File: src/rtl/mdu_pkg.sv
// Shared types and constants for the iterative multiply/divide unit.
package mdu_pkg;

  localparam int unsigned MDU_WIDTH = 32;

  typedef enum logic [1:0] {
    MDU_MULT  = 2'b00,
    MDU_MULTU = 2'b01,
    MDU_DIV   = 2'b10,
    MDU_DIVU  = 2'b11
  } mdu_op_e;

  typedef enum logic [1:0] {
    IDLE,
    CALC,
    FINISH
  } mdu_state_e;

  function automatic logic op_is_div(input mdu_op_e op_val);
    return op_val[1];
  endfunction

  function automatic logic op_is_signed(input mdu_op_e op_val);
    return ~op_val[0];
  endfunction

endpackage

File: src/rtl/mdu_div_step.sv
// One restoring-division step: shift in the next dividend bit, subtract if it fits.
module mdu_div_step
  import mdu_pkg::*;
#(
  parameter int unsigned WIDTH = MDU_WIDTH
) (
  input  logic [WIDTH-1:0] rem_in,
  input  logic             shift_in,
  input  logic [WIDTH-1:0] divisor,
  output logic [WIDTH-1:0] rem_out,
  output logic             q_bit
);

  logic [WIDTH:0]   shifted;
  logic [WIDTH-1:0] diff;

  // The remainder stays below the divisor, so the difference always fits in WIDTH bits.
  always_comb begin
    shifted = {rem_in, shift_in};
    diff    = shifted[WIDTH-1:0] - divisor;
    q_bit   = (shifted >= {1'b0, divisor});
    rem_out = q_bit ? diff : shifted[WIDTH-1:0];
  end

endmodule

File: src/rtl/mult_div_unit.sv
// Iterative mult/multu/div/divu unit owning HI/LO; one radix-2 step per cycle.
// Build option MDU_FAST_MULT_EN: multiplies finish in two cycles using a combinational product.
module mult_div_unit
  import mdu_pkg::*;
#(
  parameter int unsigned WIDTH = MDU_WIDTH
) (
  input  logic             clock,
  input  logic             reset,
  input  logic             start,
  input  logic [1:0]       op,
  input  logic [WIDTH-1:0] operand_a,
  input  logic [WIDTH-1:0] operand_b,
  input  logic             hi_we,
  input  logic             lo_we,
  input  logic [WIDTH-1:0] move_data,
  output logic             busy,
  output logic             done,
  output logic             div_by_zero,
  output logic [WIDTH-1:0] hi,
  output logic [WIDTH-1:0] lo
);

  localparam int unsigned CNT_W  = $clog2(WIDTH + 1);
  localparam int unsigned PROD_W = 2 * WIDTH;

  mdu_state_e       state, state_next;
  logic             div_q;
  logic             neg_lo_q;
  logic             neg_hi_q;
  logic             dbz_q;
  logic [CNT_W-1:0] cnt_q;
  logic [WIDTH-1:0] opnd_q;
  logic [WIDTH-1:0] acc_hi_q;
  logic [WIDTH-1:0] acc_lo_q;

  mdu_op_e          op_in_c;
  logic             in_div_c;
  logic             a_neg_c;
  logic             b_neg_c;
  logic             b_zero_c;
  logic [WIDTH-1:0] a_mag_c;
  logic [WIDTH-1:0] b_mag_c;

  logic [WIDTH:0]   mul_add_c;
  logic [WIDTH:0]   mul_sum_c;
  logic [WIDTH-1:0] div_rem_c;
  logic             div_qbit_c;

  logic [PROD_W-1:0] prod_raw_c;
  logic [PROD_W-1:0] prod_c;
  logic [WIDTH-1:0]  quo_c;
  logic [WIDTH-1:0]  rem_c;

  // Operand decode and magnitude conversion at acceptance.
  always_comb begin
    op_in_c  = mdu_op_e'(op);
    in_div_c = op_is_div(op_in_c);
    a_neg_c  = op_is_signed(op_in_c) & operand_a[WIDTH-1];
    b_neg_c  = op_is_signed(op_in_c) & operand_b[WIDTH-1];
    b_zero_c = (operand_b == '0);
    a_mag_c  = a_neg_c ? -operand_a : operand_a;
    b_mag_c  = b_neg_c ? -operand_b : operand_b;
  end

  always_comb begin
    state_next = state;
    unique case (state)
      IDLE: begin
        if (start) begin
          if (in_div_c && b_zero_c) begin
            state_next = FINISH;
          end
`ifdef MDU_FAST_MULT_EN
          else if (!in_div_c) begin
            state_next = FINISH;
          end
`endif
          else begin
            state_next = CALC;
          end
        end
      end
      CALC: begin
        if (cnt_q == CNT_W'(WIDTH - 1)) begin
          state_next = FINISH;
        end
      end
      FINISH:  state_next = IDLE;
      default: state_next = IDLE;
    endcase
  end

  // Shift-add multiply step: acc_hi accumulates, acc_lo shifts out multiplier bits.
  always_comb begin
    mul_add_c = acc_lo_q[0] ? {1'b0, opnd_q} : '0;
    mul_sum_c = {1'b0, acc_hi_q} + mul_add_c;
  end

  mdu_div_step #(
    .WIDTH (WIDTH)
  ) u_div_step (
    .rem_in   (acc_hi_q),
    .shift_in (acc_lo_q[WIDTH-1]),
    .divisor  (opnd_q),
    .rem_out  (div_rem_c),
    .q_bit    (div_qbit_c)
  );

  // Sign correction applied when results are committed.
  always_comb begin
`ifdef MDU_FAST_MULT_EN
    prod_raw_c = PROD_W'(opnd_q) * PROD_W'(acc_lo_q);
`else
    prod_raw_c = {acc_hi_q, acc_lo_q};
`endif
    prod_c = neg_lo_q ? -prod_raw_c : prod_raw_c;
    quo_c  = neg_lo_q ? -acc_lo_q : acc_lo_q;
    rem_c  = neg_hi_q ? -acc_hi_q : acc_hi_q;
  end

  always_ff @(posedge clock) begin
    if (reset) begin
      state       <= IDLE;
      busy        <= 1'b0;
      done        <= 1'b0;
      div_by_zero <= 1'b0;
      hi          <= '0;
      lo          <= '0;
      div_q       <= 1'b0;
      neg_lo_q    <= 1'b0;
      neg_hi_q    <= 1'b0;
      dbz_q       <= 1'b0;
      cnt_q       <= '0;
      opnd_q      <= '0;
      acc_hi_q    <= '0;
      acc_lo_q    <= '0;
    end else begin
      state       <= state_next;
      busy        <= (state_next != IDLE);
      done        <= 1'b0;
      div_by_zero <= 1'b0;
      unique case (state)
        IDLE: begin
          if (start) begin
            div_q <= in_div_c;
            cnt_q <= '0;
            if (in_div_c && b_zero_c) begin
              // Divide by zero: preload the fixed result and skip iteration.
              acc_hi_q <= operand_a;
              acc_lo_q <= '1;
              opnd_q   <= operand_b;
              neg_lo_q <= 1'b0;
              neg_hi_q <= 1'b0;
              dbz_q    <= 1'b1;
            end else if (in_div_c) begin
              acc_hi_q <= '0;
              acc_lo_q <= a_mag_c;
              opnd_q   <= b_mag_c;
              neg_lo_q <= a_neg_c ^ b_neg_c;
              neg_hi_q <= a_neg_c;
              dbz_q    <= 1'b0;
            end else begin
              acc_hi_q <= '0;
              acc_lo_q <= b_mag_c;
              opnd_q   <= a_mag_c;
              neg_lo_q <= a_neg_c ^ b_neg_c;
              neg_hi_q <= a_neg_c ^ b_neg_c;
              dbz_q    <= 1'b0;
            end
          end else begin
            if (hi_we) hi <= move_data;
            if (lo_we) lo <= move_data;
          end
        end
        CALC: begin
          cnt_q <= cnt_q + CNT_W'(1);
          if (div_q) begin
            acc_hi_q <= div_rem_c;
            acc_lo_q <= {acc_lo_q[WIDTH-2:0], div_qbit_c};
          end else begin
            acc_hi_q <= mul_sum_c[WIDTH:1];
            acc_lo_q <= {mul_sum_c[0], acc_lo_q[WIDTH-1:1]};
          end
        end
        FINISH: begin
          done        <= 1'b1;
          div_by_zero <= dbz_q;
          if (div_q) begin
            hi <= rem_c;
            lo <= quo_c;
          end else begin
            {hi, lo} <= prod_c;
          end
        end
        default: ;
      endcase
    end
  end

endmodule

File: config.mk
export PLATFORM = asap7
export DESIGN_NAME = mult_div_unit
export DESIGN_NICKNAME = d
export VERILOG_FILES = /design/src/rtl/mdu_pkg.sv /design/src/rtl/mdu_div_step.sv /design/src/rtl/mult_div_unit.sv
export SDC_FILE = /design/constraint.sdc
export NUM_CORES = 1
export LEC_CHECK = 0
export BUFFER_PORTS_ARGS = -buffer_cell BUFx2_ASAP7_75t_R
export CAP_MARGIN = 25
export CORE_MARGIN = 3
export CORE_UTILIZATION = 55
export CORNER = TC
export DETAILED_ROUTE_END_ITERATION = 16
export GPL_TIMING_DRIVEN = 0
export HOLD_SLACK_MARGIN = 8.0
export PLACE_DENSITY = 0.76
export SYNTH_ARGS = -nofsm -noshare
export SYNTH_HDL_FRONTEND = slang
export SYNTH_HIERARCHICAL = 1
export SYNTH_MINIMUM_KEEP_SIZE = 0
export SYNTH_SLANG_ARGS = --single-unit
export TNS_END_PERCENT = 10
File: constraint.sdc
# times in ps, capacitances in fF
create_clock -name clock -period 750 [get_ports clock]
set_input_delay 37.5 -clock clock [delete_from_list [all_inputs] [get_ports clock]]
set_output_delay 37.5 -clock clock [all_outputs]
set_load 10 [all_outputs]
== Word-level counts from Yosys, hierarchy flattened ==
Cells that the tools add are included.
Storage, ports and cells
  register bits: 175
Cells by class
  $add $sub $neg: 8
  $lt $le $gt $ge: 1
  equality and inequality tests: 7
  muxes and demuxes: 37
  bitwise operators: 5
  reductions and logical operators: 11
Operators with widths (number)
  32-bit two-way mux: 21
  32-bit case mux with 2 select lines: 4
  32-bit negator: 4
  64-bit two-way mux: 1
  64-bit negator: 1
  32-bit by 32-bit adder with 33-bit output: 1
  33-bit by 32-bit >= comparator with 1-bit output: 1
  32-bit logical NOT: 1
  32-bit subtractor: 1
  6-bit case mux with 2 select lines: 1
  2-bit inequality test, second input constant: 4
  6-bit by 1-bit adder with 6-bit output, second input constant: 1
  6-bit by 5-bit equality test with 1-bit output, second input constant: 1
  2-bit two-way mux: 3
  6-bit two-way mux: 1
  3-bit AND reduction: 2
  2-bit nonzero test: 3
  1-bit two-way mux: 5
  2-bit case mux with 2 select lines: 1
  2-bit AND reduction: 2
  1-bit AND: 2
  2-bit by 1-bit equality test with 1-bit output, second input constant: 1
  2-bit equality test, second input constant: 1
  2-bit logical NOT: 1
  4 further kinds: 5

== Logic depth before layout (Yosys ltp) ==
Gate-level depths: netlist (run 1).
  word-level depth: 7
  mapped depth: 18
  depth with buffers taken out: 16

== Cells and area by module ==
Netlist (run 1), hierarchy kept.
Modules (own cells, without submodules)
  mult_div_unit: instances 1, cells an instance 2158, area each 251.243 µm², seq. area each 51.030 µm²
  mdu_div_step: instances 1, cells an instance 444, area each 47.691 µm², seq. area each 0.000 µm²

== Worst setup path before layout (run 1) ==
Ideal clock, no wire load.
  path kind: flip-flop to flip-flop
  start: reg acc_lo_q[0]
  end: reg acc_hi_q[27]
  arrival: 547.1 ps
  path slack: 181.9 ps
  cell stages (with the launch flop): 17
  path buffers: 6
  period minus slack after synthesis: 568.1 ps
  cells stage by stage: DFFHQNx1 BUFx6f BUFx6f BUFx6f BUFx3 BUFx2 BUFx2 OR2x2 FAx1 OA211x2 OR3x1 AO21x1 AO222x2 AO31x2 OR4x1 AO32x1 AOI221x1
On the way
  longest elaborated chain between the ends: 4
Ends and longest elaborated chain
  start: declaration: RTL line mult_div_unit.sv:35  | logic [WIDTH-1:0] acc_lo_q;
  start signal: assignment: RTL line mult_div_unit.sv:158  | acc_lo_q <= a_mag_c;
  start signal: assignment: RTL line mult_div_unit.sv:165  | acc_lo_q <= b_mag_c;
  start signal: assignment: RTL line mult_div_unit.sv:180  | acc_lo_q <= {acc_lo_q[WIDTH-2:0], div_qbit_c};
  32-bit two-way mux: RTL line mult_div_unit.sv:96  | mul_add_c = acc_lo_q[0] ? {1'b0, opnd_q} : '0;
  32-bit by 32-bit adder with 33-bit output: RTL line mult_div_unit.sv:97  | mul_sum_c = {1'b0, acc_hi_q} + mul_add_c;
  32-bit two-way mux: RTL line mult_div_unit.sv:178  | if (div_q) begin
  32-bit case mux with 2 select lines: RTL line mult_div_unit.sv:143  | unique case (state)
  end signal: assignment: RTL line mult_div_unit.sv:150  | acc_hi_q <= operand_a;
  end signal: assignment: RTL line mult_div_unit.sv:179  | acc_hi_q <= div_rem_c;
  end signal: assignment: RTL line mult_div_unit.sv:182  | acc_hi_q <= mul_sum_c[WIDTH:1];
  end: declaration: RTL line mult_div_unit.sv:34  | logic [WIDTH-1:0] acc_hi_q;
No other way between the ends.
A chain may end at the register's enable or synchronous reset.

== Final worst setup path (run 1) ==
Ends and elaborated chain as after synthesis.

==> impl_results.md, run 1 <==
- Run status: complete, no violations
- RSZ-0062 raised after global routing: false
- Slew @ Worst Pin: 129 ps
- Peak VDD IR: 0.00174 V
- Root buf cell: BUFx8
- Global-route track usage on M2: 28.4%
- Synth warn: 33
- Std cell rows: 85
- Synth top area share: 17.1%
- Final hold slack: 11.2 ps
- Vias in the first global route: 23708
- Mapped Cells: 2602
- Skew-Pair Late Insertion Delay: ~85 ps
- Area of the die: 859 um2
- Most frequent cell after synthesis: AO21x1
- First-pass iteration count of the detailed router: 5
- Initial Util: between 50% and 60%
- Setup TNS: 0 ps
- CP Capture Type: register
- Routed WL per cell: 3.42 um
- Final core occ: 61.3%
- Critical path class: reg2reg
- Pleak: about 290 nW
- Max-slew violations: 0
- Crit-path max FO: 10
- Top_reg_cell synth: DFFHQNx1
- Hold path cells: 4
- Startpoint Class: register
- Fillcell total: 2910
- F_max: roughly 1.5 GHz
- First-pass GRT wire length: around 14000 um
- Post-Syn Area: 299 um2
- GR M4 Demand/Resource: 5.66%
- Pwr dens: 4060 nW/um2
- Mapped Nets: 2707
- Total track usage: 13.6%
- PnR Total Power: 1.33 mW
- WL final: 10300 um
- Most frequent cells after synthesis: 290 x AO21x1, 215 x INVx1, 198 x XNOR2x2
- Leading area contributor after synthesis: DFFHQNx1
- Final setup vio count: 0
- Tcrit/Tclk final: slightly above 90%
- Via density: 9.19
- # resized after CTS: 0
- Worst relative slew slack: 59.7%
- Crit Reg-Reg Endpoint: acc_hi_q[27]
- CTS clk-pin slew, worst paths: 19 ps
- Final net count: 2928
- Reg2Reg Setup Slack: ~69 ps
- Die height: 29.3 um
- MaxCap Viol Count: 0
- CTS sink cnt: 175
- Crit path from: acc_lo_q[0]
- Worst slack at placement: around 100 ps
- Core area: 534 um2
- Drt drc: 0
- Vias after detailed routing: 27627
- Post-route ant nets: 0
- Grt M3 use: 27.8%
- Htree depth: 4
- Max Clock Skew: 8.99 ps
- Layout area overhead: 9.48%
- Clock buffer depth: 2
- Top cells by area in the synthesized netlist: DFFHQNx1 17%, XNOR2x2 11%, AO21x1 8.5%
- Distinct cells, synth: 46
- DP HPWL: 8410 um
- Hold Fails Final Rpt: 0
- Mapped Avg Cell Area: 0.115 um2
- First DRT Iteration DRCs: between 800 and 900
- N_diodes: 0
- Die width: between 20 and 30 um
- CP Data Required Time: just over 800 ps
- Min Tclk post-route: just under 700 ps
- Maximum number of pins on one net before global-route repair: 19
- Post-CTS setup buffer count: 0
- Final GP Congestion: 0.670
- Hold Path End: lo[21]
- Sequential fraction of the synthesis area: between 10% and 20%
- Cts bufs inserted: 17
- CTS tree: done
- Critical Path AT: 744 ps
- Busiest grt layer: M2
- IO Pins: 170
- Worst min-delay path class: in2reg
- Layout cell share with drive strength beyond 1: 46.0%
- Ys async rst share: 0%
- Congestion Overflow GR: 0
- Worst setup margin: 69.1 ps
- Yosys reg bits: ~180
- RR Startpoint: acc_lo_q[0]
- Hold path start: move_data[21]
- Port bufs: ~170
- R2R depth: 16
-- sequential cells by signal, indices dropped and copies added, names as in the netlist --
signal / flops
acc_hi_q: 32
acc_lo_q: 32
busy: 1
cnt_q: 6
dbz_q: 1
div_by_zero: 1
div_q: 1
done: 1
hi: 32
lo: 32
neg_hi_q: 1
neg_lo_q: 1
opnd_q: 32
state: 2
-- area by class of cell --
type	count	area (um2)	area share, %
Multi-Input combinational cell	1996	222	67.9
Sequential cell	175	51.0	15.6
Buffer	212	16.1	4.93
Timing Repair Buffer	202	14.7	4.50
Inverter	219	9.64	2.94
Clock buffer	20	6.30	1.92
Tap cell	170	4.96	1.51
Clock inverter	12	2.35	0.717
-- power breakdown --
part           switching [mW]  total (mW)  leakage, nW  internal, mW
registers              0.0168       0.323         39.3         0.306
logic                   0.351       0.668          241         0.317
clock network           0.147       0.339         12.0         0.193
total                   0.514        1.33          292         0.816
-- what timing repair did --
item | 4_1_cts | 5_1_grt
endpoints found under the setup margin | 0 | 0
hold buffers | 35 | 0
hold endpoints to repair | 47 | 0
-- how the worst max path moves through the flow --
| stage | end | cells past startpoint | slack [ps] |
|---|---|---|---|
| CTS | acc_hi_q[27] | 16 | 94 |
| global route | acc_hi_q[27] | 16 | 67 |
| floorplan | acc_hi_q[27] | 16 | 182 |
| detailed placement | acc_hi_q[27] | 16 | 103 |
| global placement | acc_hi_q[27] | 16 | 105 |
| finish | acc_hi_q[27] | 16 | 69 |
-- stage by stage --
step,std cells,area (um2)
2_1_floorplan,2602,299
3_3_place_gp,2939,316
3_5_place_dp,2939,316
4_1_cts,3006,327
5_1_grt,3006,327
6_report,3006,327
-- layout by cell type (no fill, tap or decap), types with 54 or more instances in the layout --
| master | instances |
|---|---|
| AND2x2 | 183 |
| AND3x1 | 103 |
| AND4x1 | 54 |
| AO21x1 | 290 |
| AO221x1 | 58 |
| BUFx2 | 392 |
| DFFHQNx1 | 175 |
| INVx1 | 215 |
| NAND2x1 | 162 |
| NOR2x1 | 101 |
| OA211x2 | 157 |
| OA21x2 | 112 |
| OR2x2 | 69 |
| OR3x1 | 89 |
| XNOR2x2 | 198 |
| XOR2x2 | 54 |
-- routing by layer --
metal,routed length (um),up-vias
M7,1,-
M6,24,2
M5,532,27
M4,1800,471
M3,4840,2796
M2,3080,14648
M1,-,9683
-- critical path, stage by stage (launching register included) --
cell      delay [ps]
DFFHQNx1          55
BUFx6f            26
BUFx6f            28
BUFx6f            30
BUFx3             33
BUFx2             45
BUFx2             50
OR3x1             34
FAx1              34
OA211x2           46
OR3x1             37
AO21x1            38
AO222x2           56
AO31x2            32
OR4x1             39
AO32x1            31
AOI221x1          18
-- cells by family (layout without fill, tap and decap cells) --
| kind of cell | count (synthesis) | in the layout | share of synthesized area (%) |
|---|---|---|---|
| AOI/OAI and AO/OA | 858 | 858 | 33.0 |
| and+or+nand+nor | 839 | 839 | 25.6 |
| buffers and inverters | 431 | 665 | 8.62 |
| xor gates and xnor gates | 257 | 257 | 13.8 |
| DFF | 175 | 175 | 17.1 |
| adders and majority gates | 42 | 42 | 1.89 |
Note: power is estimated with default switching activity, not from simulation.
==> inputs of run 2 (changes only) <==
- CORE_ASPECT_RATIO: not set -> 1.75
- CORE_MARGIN: 3 -> 0.75
==> run 2 against run 1 <==
Critical path type unchanged. Sequential share of layout area down 0.074 points. First-iteration DRC count shrank 0.35%. Routed wire length rose by 1.7%. Setup slack got worse by 8.3 ps. Critical path depth unchanged. Clock skew is 1.3 ps higher. Largest power group unchanged. Largest cell class unchanged. Combinational power rose by 0.9%.
==> impl_results.md, run 2 (synthesis gave the netlist of run 1 again) <==
- Critical path class: reg2reg
- Clock buffer depth: 2 (unchanged)
- Final core occ: 60.7% (-0.58 points)
- Tcrit/Tclk final: 91.9% (+1.1 points)
- Max-slew violations: 0 (unchanged)
- Cts bufs inserted: 17 (unchanged)
- MaxCap Viol Count: 0 (unchanged)
- First DRT Iteration DRCs: 849 (-0.35%)
- Std cell rows: 114 (+34%)
- First-pass GRT wire length: 14700 um (+1.6%)
- Post-CTS setup buffer count: 0 (unchanged)
- Peak VDD IR: 0.00252 V (+45%)
- Final GP Congestion: 0.749 (+12%)
- Worst min-delay path class: in2reg
- Pwr dens: 4040 nW/um2 (-0.64%)
- CP Capture Type: register
- Maximum number of pins on one net before global-route repair: 19 (unchanged)
- Final setup vio count: 0 (unchanged)
- Routed WL per cell: 3.42 um (about the same)
- Worst relative slew slack: 63.4% (+3.7 points)
- CP Data Required Time: 809 ps (-4 ps)
- Initial Util: 55.2% (-0.80 points)
- Vias after detailed routing: 27484 (-0.52%)
- Root buf cell: BUFx8
- Total track usage: 19.9% (+6.3 points)
- Die height: 32.3 um (+10%)
- Final net count: 2924 (-0.14%)
- Layout area overhead: 10.0%
- CTS clk-pin slew, worst paths: 16 ps (-2 ps)
- Hold Fails Final Rpt: 0 (unchanged)
- Placed Cells: 2997 (+2.0%)
- N_diodes: 0 (unchanged)
- IO Pins: 170 (unchanged)
- Congestion Overflow GR: 0 (unchanged)
- DP HPWL: 8720 um (+3.6%)
- Pleak: 291 nW (-0.22%)
- Area of the die: 618 um2 (-28%)
- Vias in the first global route: 24794 (+4.6%)
- Startpoint Class: register
- Layout cell share with drive strength beyond 1: 45.9% (-0.076 points)
- Reg2Reg Setup Slack: 61 ps (-8 ps)
- Crit-path max FO: 10 (unchanged)
- Worst setup margin: 60.8 ps (-8.26 ps)
- Critical Path AT: 749 ps (+4 ps)
- First-pass iteration count of the detailed router: 7 (+2)
- WL final: 10500 um (+1.7%)
- Die width: 19.1 um (-35%)
- Slew @ Worst Pin: 117 ps (-11.7 ps)
- CTS tree: done
- Post-route ant nets: 0 (unchanged)
- Min Tclk post-route: 689 ps (+8.26 ps)
- Via density: 8.98 (-2.3%)
- F_max: 1.45 GHz (-1.2%)
- Most frequent cells in the layout: 388 x BUFx2, 290 x AO21x1, 215 x INVx1
- Core area: 542 um2 (+1.4%)
- Fillcell total: 3037 (+4.4%)
- Port bufs: 167 (unchanged)
- Skew-Pair Late Insertion Delay: 85 ps (about the same)
- Drt drc: 0 (unchanged)
- Htree depth: 4 (unchanged)
- Worst slack at placement: 100 ps (-2.70 ps)
- CTS sink cnt: 175 (unchanged)
- RSZ-0062 raised after global routing: false
- Setup TNS: 0 ps (unchanged)
- Run status: complete, no violations
- Max Clock Skew: 10.3 ps (+1.27 ps)
- Commonest non-fill, non-tap cell in the layout: BUFx2
- Final Non-Filler Cells: 3060 (+1.8%)
run 2: cell types whose count changed in the layout (fill, tap and decap cells not counted), sizes merged:
cell and delta:
BUF -4, INV -2, CKINVDC +2
run 2: what timing repair did:
item / in CTS / in global routing
resized for setup: 0 / 0
hold endpoints to repair: 41 / 0
hold buffers: 31 / 0
run 2: cell type report:
cell class,instances,area (um2),area share (%)
multi-input cells,1996,222,67.6
flip-flops and latches,175,51.0,15.5
plain buffers,212,16.1,4.90
repair buffers,198,14.4,4.39
inverters,219,9.64,2.93
well taps,228,6.65,2.02
clock buffers,20,6.07,1.84
clock inverters,12,2.74,0.834
run 2: critical path, cell delays in order, from the launching register on:
cell and delay (ps):
DFFHQNx1 54, BUFx6f 24, BUFx6f 30, BUFx6f 28
BUFx3 34, BUFx2 46, BUFx2 52, OR2x2 35
FAx1 31, OA211x2 46, OR3x1 37, AO21x1 38
AO222x2 57, AO31x2 32, OR4x1 39, AO32x1 32
AOI221x1 18
run 2: final timing paths:
check | cells past startpoint | from | endpoint
max | 16 | acc_lo_q[0] | acc_hi_q[27]
min | 3 | move_data[26] | hi[26]
max reg2reg | 16 | acc_lo_q[0] | acc_hi_q[27]
min reg2reg | 2 | dbz_q | div_by_zero
run 2: per-stage QoR:
step | instance area [um2] | hold slack (ps) | power, mW
finish | 329 | 9.69 | 1.33
global route | 329 | 8.25 | 1.35
CTS | 329 | 8.03 | 1.31
detailed placement | 318 | 68.3 | 0.991
global placement | 318 | 68.9 | 0.985
floorplan | 299 | 51.1 | 0.874
run 2: report_power, final:
| part | internal (mW) | leakage, nW | switching (mW) |
|---|---|---|---|
| logic | 0.317 | 240 | 0.357 |
| registers | 0.306 | 39.3 | 0.0170 |
| clock network | 0.185 | 11.6 | 0.146 |
| total | 0.808 | 291 | 0.520 |
run 2: per-layer routing:
layer	wire length (um)	share of wire, %	GRT usage [%]	up-vias
M1	-	-	-	9674
M2	2590	25	33.3	14528
M3	5520	53	46.0	2596
M4	1200	12	3.33	642
M5	1050	10	12.5	28
M6	15	0.14	0.0309	16
M7	73	0.70	1.13	-
==> inputs of run 3 (changes only) <==
- HOLD_SLACK_MARGIN: 8.0 -> 15.0
- MAX_ROUTING_LAYER: not set -> M5
==> run 3 against run 2 <==
Fmax rose by 0.32%. Non-clock buffer count rose by 18. First-iteration DRC count fell by 18%. Routed wire length rose by 0.44%. Design area rose by 0.40%. Sequential share of layout area fell by 0.062 points. Combinational power barely moved. Clock-buffer cell count did not move. Worst hold slack improved by 8.7 ps. Critical path type unchanged. Highest routed layer is now M5.
==> impl_results.md, run 3 (synthesis gave the netlist of run 1 again) <==
- Die height: 32.3 um (unchanged)
- Pwr dens: 4030 nW/um2 (-0.21%)
- CP Data Required Time: 809 ps (about the same)
- Worst path depth: 16 (unchanged)
- Layout cell share with drive strength beyond 1: 46.2% (+0.34 points)
- Min Tclk post-route: 687 ps (-2.21 ps)
- Hold Fails Final Rpt: 0 (unchanged)
- Most frequent cells in the layout: 406 x BUFx2, 290 x AO21x1, 215 x INVx1
- Final setup vio count: 0 (unchanged)
- CP Capture Type: register
- Reg2Reg Setup Slack: 63 ps (+2 ps)
- CP top delay family: compound AO/OA/AOI/OAI gates
- Via density: 8.95 (-0.39%)
- Crit Reg-Reg Endpoint: acc_hi_q[27]
- Tcrit/Tclk final: 91.6% (-0.29 points)
- Setup TNS: 0 ps (unchanged)
- Commonest non-fill, non-tap cell in the layout: BUFx2
- Post-route ant nets: 0 (unchanged)
- Die width: 19.1 um (unchanged)
- Crit-path max FO: 10 (unchanged)
- Vias after detailed routing: 27539 (+0.20%)
- Area of the die: 618 um2 (unchanged)
- Final GP Congestion: 0.869 (+16%)
- Worst setup margin: 63.0 ps (+2.21 ps)
- WP buf/inv: 6 (unchanged)
- PnR Total Power: 1.33 mW (+0.19%)
- Worst slack at placement: 100 ps (-0.162 ps)
- CTS sink cnt: 175 (unchanged)
- CP dominant cell by count: BUFx6f
- Peak VDD IR: 0.00253 V (about the same)
- MaxCap Viol Count: 0 (unchanged)
- Max-slew violations: 0 (unchanged)
- CTS tree: done
- Max Clock Skew: 10.2 ps (-0.0708 ps)
- Total track usage: 25.9% (+6.1 points)
- First-pass GRT wire length: 14700 um (+0.62%)
- Critical-path cell list: BUFx6f, BUFx6f, BUFx6f, BUFx3, BUFx2, BUFx2, OR2x2, FAx1, OA211x2, OR3x1, AO21x1, AO222x2, AO31x2, OR4x1, AO32x1, AOI221x1
- Pleak: 293 nW (+0.43%)
- Std cell rows: 114 (unchanged)
- First DRT Iteration DRCs: 697 (-18%)
- Worst relative slew slack: 63.9% (+0.48 points)
- N_diodes: 0 (unchanged)
- F_max: 1.46 GHz (+0.32%)
- RR Startpoint: acc_lo_q[0]
- Layout area overhead: 10.4%
- Skew-Pair Late Insertion Delay: 84 ps (about the same)
- Clock buffer depth: 2 (unchanged)
- Routed WL per cell: 3.41 um (-0.15%)
- Final net count: 2942 (+0.62%)
- Startpoint Class: register
- Slowest stage delay, CP: 57 ps (about the same)
- Core area: 542 um2 (unchanged)
- Initial Util: 55.2% (unchanged)
- RSZ-0062 raised after global routing: false
- Critical Path AT: 746 ps (-3 ps)
- Slew @ Worst Pin: 116 ps (-1.54 ps)
- Critical path class: reg2reg
- Port bufs: 167 (unchanged)
- Vias in the first global route: 24579 (-0.87%)
- Fillcell total: 3034 (-0.099%)
- Congestion Overflow GR: 0 (unchanged)
- Run status: complete, no violations
- WL final: 10500 um (+0.44%)
- DP HPWL: 8720 um (unchanged)
- Htree depth: 4 (unchanged)
- Worst min-delay path class: in2reg
- IO Pins: 170 (unchanged)
- Maximum number of pins on one net before global-route repair: 19 (unchanged)
- First-pass iteration count of the detailed router: 7 (unchanged)
- CP endpoint: acc_hi_q[27]
- Slowest stage cell, crit path: AO222x2
- Crit path from: acc_lo_q[0]
- R2R depth: 16 (unchanged)
- Drt drc: 0 (unchanged)
- CTS clk-pin slew, worst paths: 16 ps (about the same)
- Root buf cell: BUFx8
- Cts bufs inserted: 17 (unchanged)
- Post-CTS setup buffer count: 0 (unchanged)
run 3: cell count changes in the layout (fill, tap and decap cells not counted), sizes merged:
cell / before / now
BUF: 430 / 448
run 3: area by class of cell:
cell class	instances	area [um2]	area share, %
flip-flops and latches	175	51.0	15.5
repair buffers	216	15.7	4.77
multi-input cells	1996	222	67.3
clock buffers	20	6.07	1.84
plain buffers	212	16.1	4.88
inverters	219	9.64	2.92
well taps	228	6.65	2.01
clock inverters	12	2.74	0.830
run 3: worst reg2reg max path, stage delays in order (launching register included):
cell	delay, ps
DFFHQNx1	54
BUFx6f	24
BUFx6f	36
BUFx6f	29
BUFx3	40
BUFx2	49
BUFx2	53
OR2x2	41
FAx1	31
OA211x2	46
OR3x1	37
AO21x1	38
AO222x2	58
AO31x2	34
OR4x1	41
AO32x1	32
AOI221x1	18
run 3: where the power goes:
part           switching, mW  leakage [nW]  internal [mW]
logic                  0.359           242          0.318
clock network          0.145          11.6          0.185
registers             0.0171          39.3          0.306
total                  0.521           293          0.809
run 3: timing repair:
item | in CTS | in global routing
resized for setup | 0 | 0
endpoints found under the hold margin | 70 | 0
hold buffers | 49 | 0
run 3: how the worst min path moves through the flow:
stage | end | start | cells after the start
finish | hi[23] | move_data[23] | 5
global route | acc_hi_q[24] | operand_a[24] | 3
CTS | opnd_q[1] | operand_a[1] | 4
detailed placement | opnd_q[0] | opnd_q[0] | 1
global placement | opnd_q[0] | opnd_q[0] | 1
floorplan | acc_hi_q[20] | operand_a[20] | 2
run 3: layer usage:
layer,wire length (um),share of wire [%],track usage (%)
M7,0,0,-
M2,2720,26,34.2
M6,0,0,-
M5,916,8.7,10.9
M4,1130,11,2.75
M3,5730,55,47.8
run 3: metrics by stage:
| stage | area, um2 | instances | hold slack [ps] | util [%] |
|---|---|---|---|---|
| detailed placement | 318 | 2997 | 68.4 | 58.6 |
| CTS | 330 | 3078 | 15.9 | 60.9 |
| floorplan | 299 | 2602 | 51.1 | - |
| global placement | 318 | 2997 | 68.9 | 58.6 |
| global route | 330 | 3078 | 17.0 | 60.9 |
| finish | 330 | 3078 | 18.4 | 60.9 |
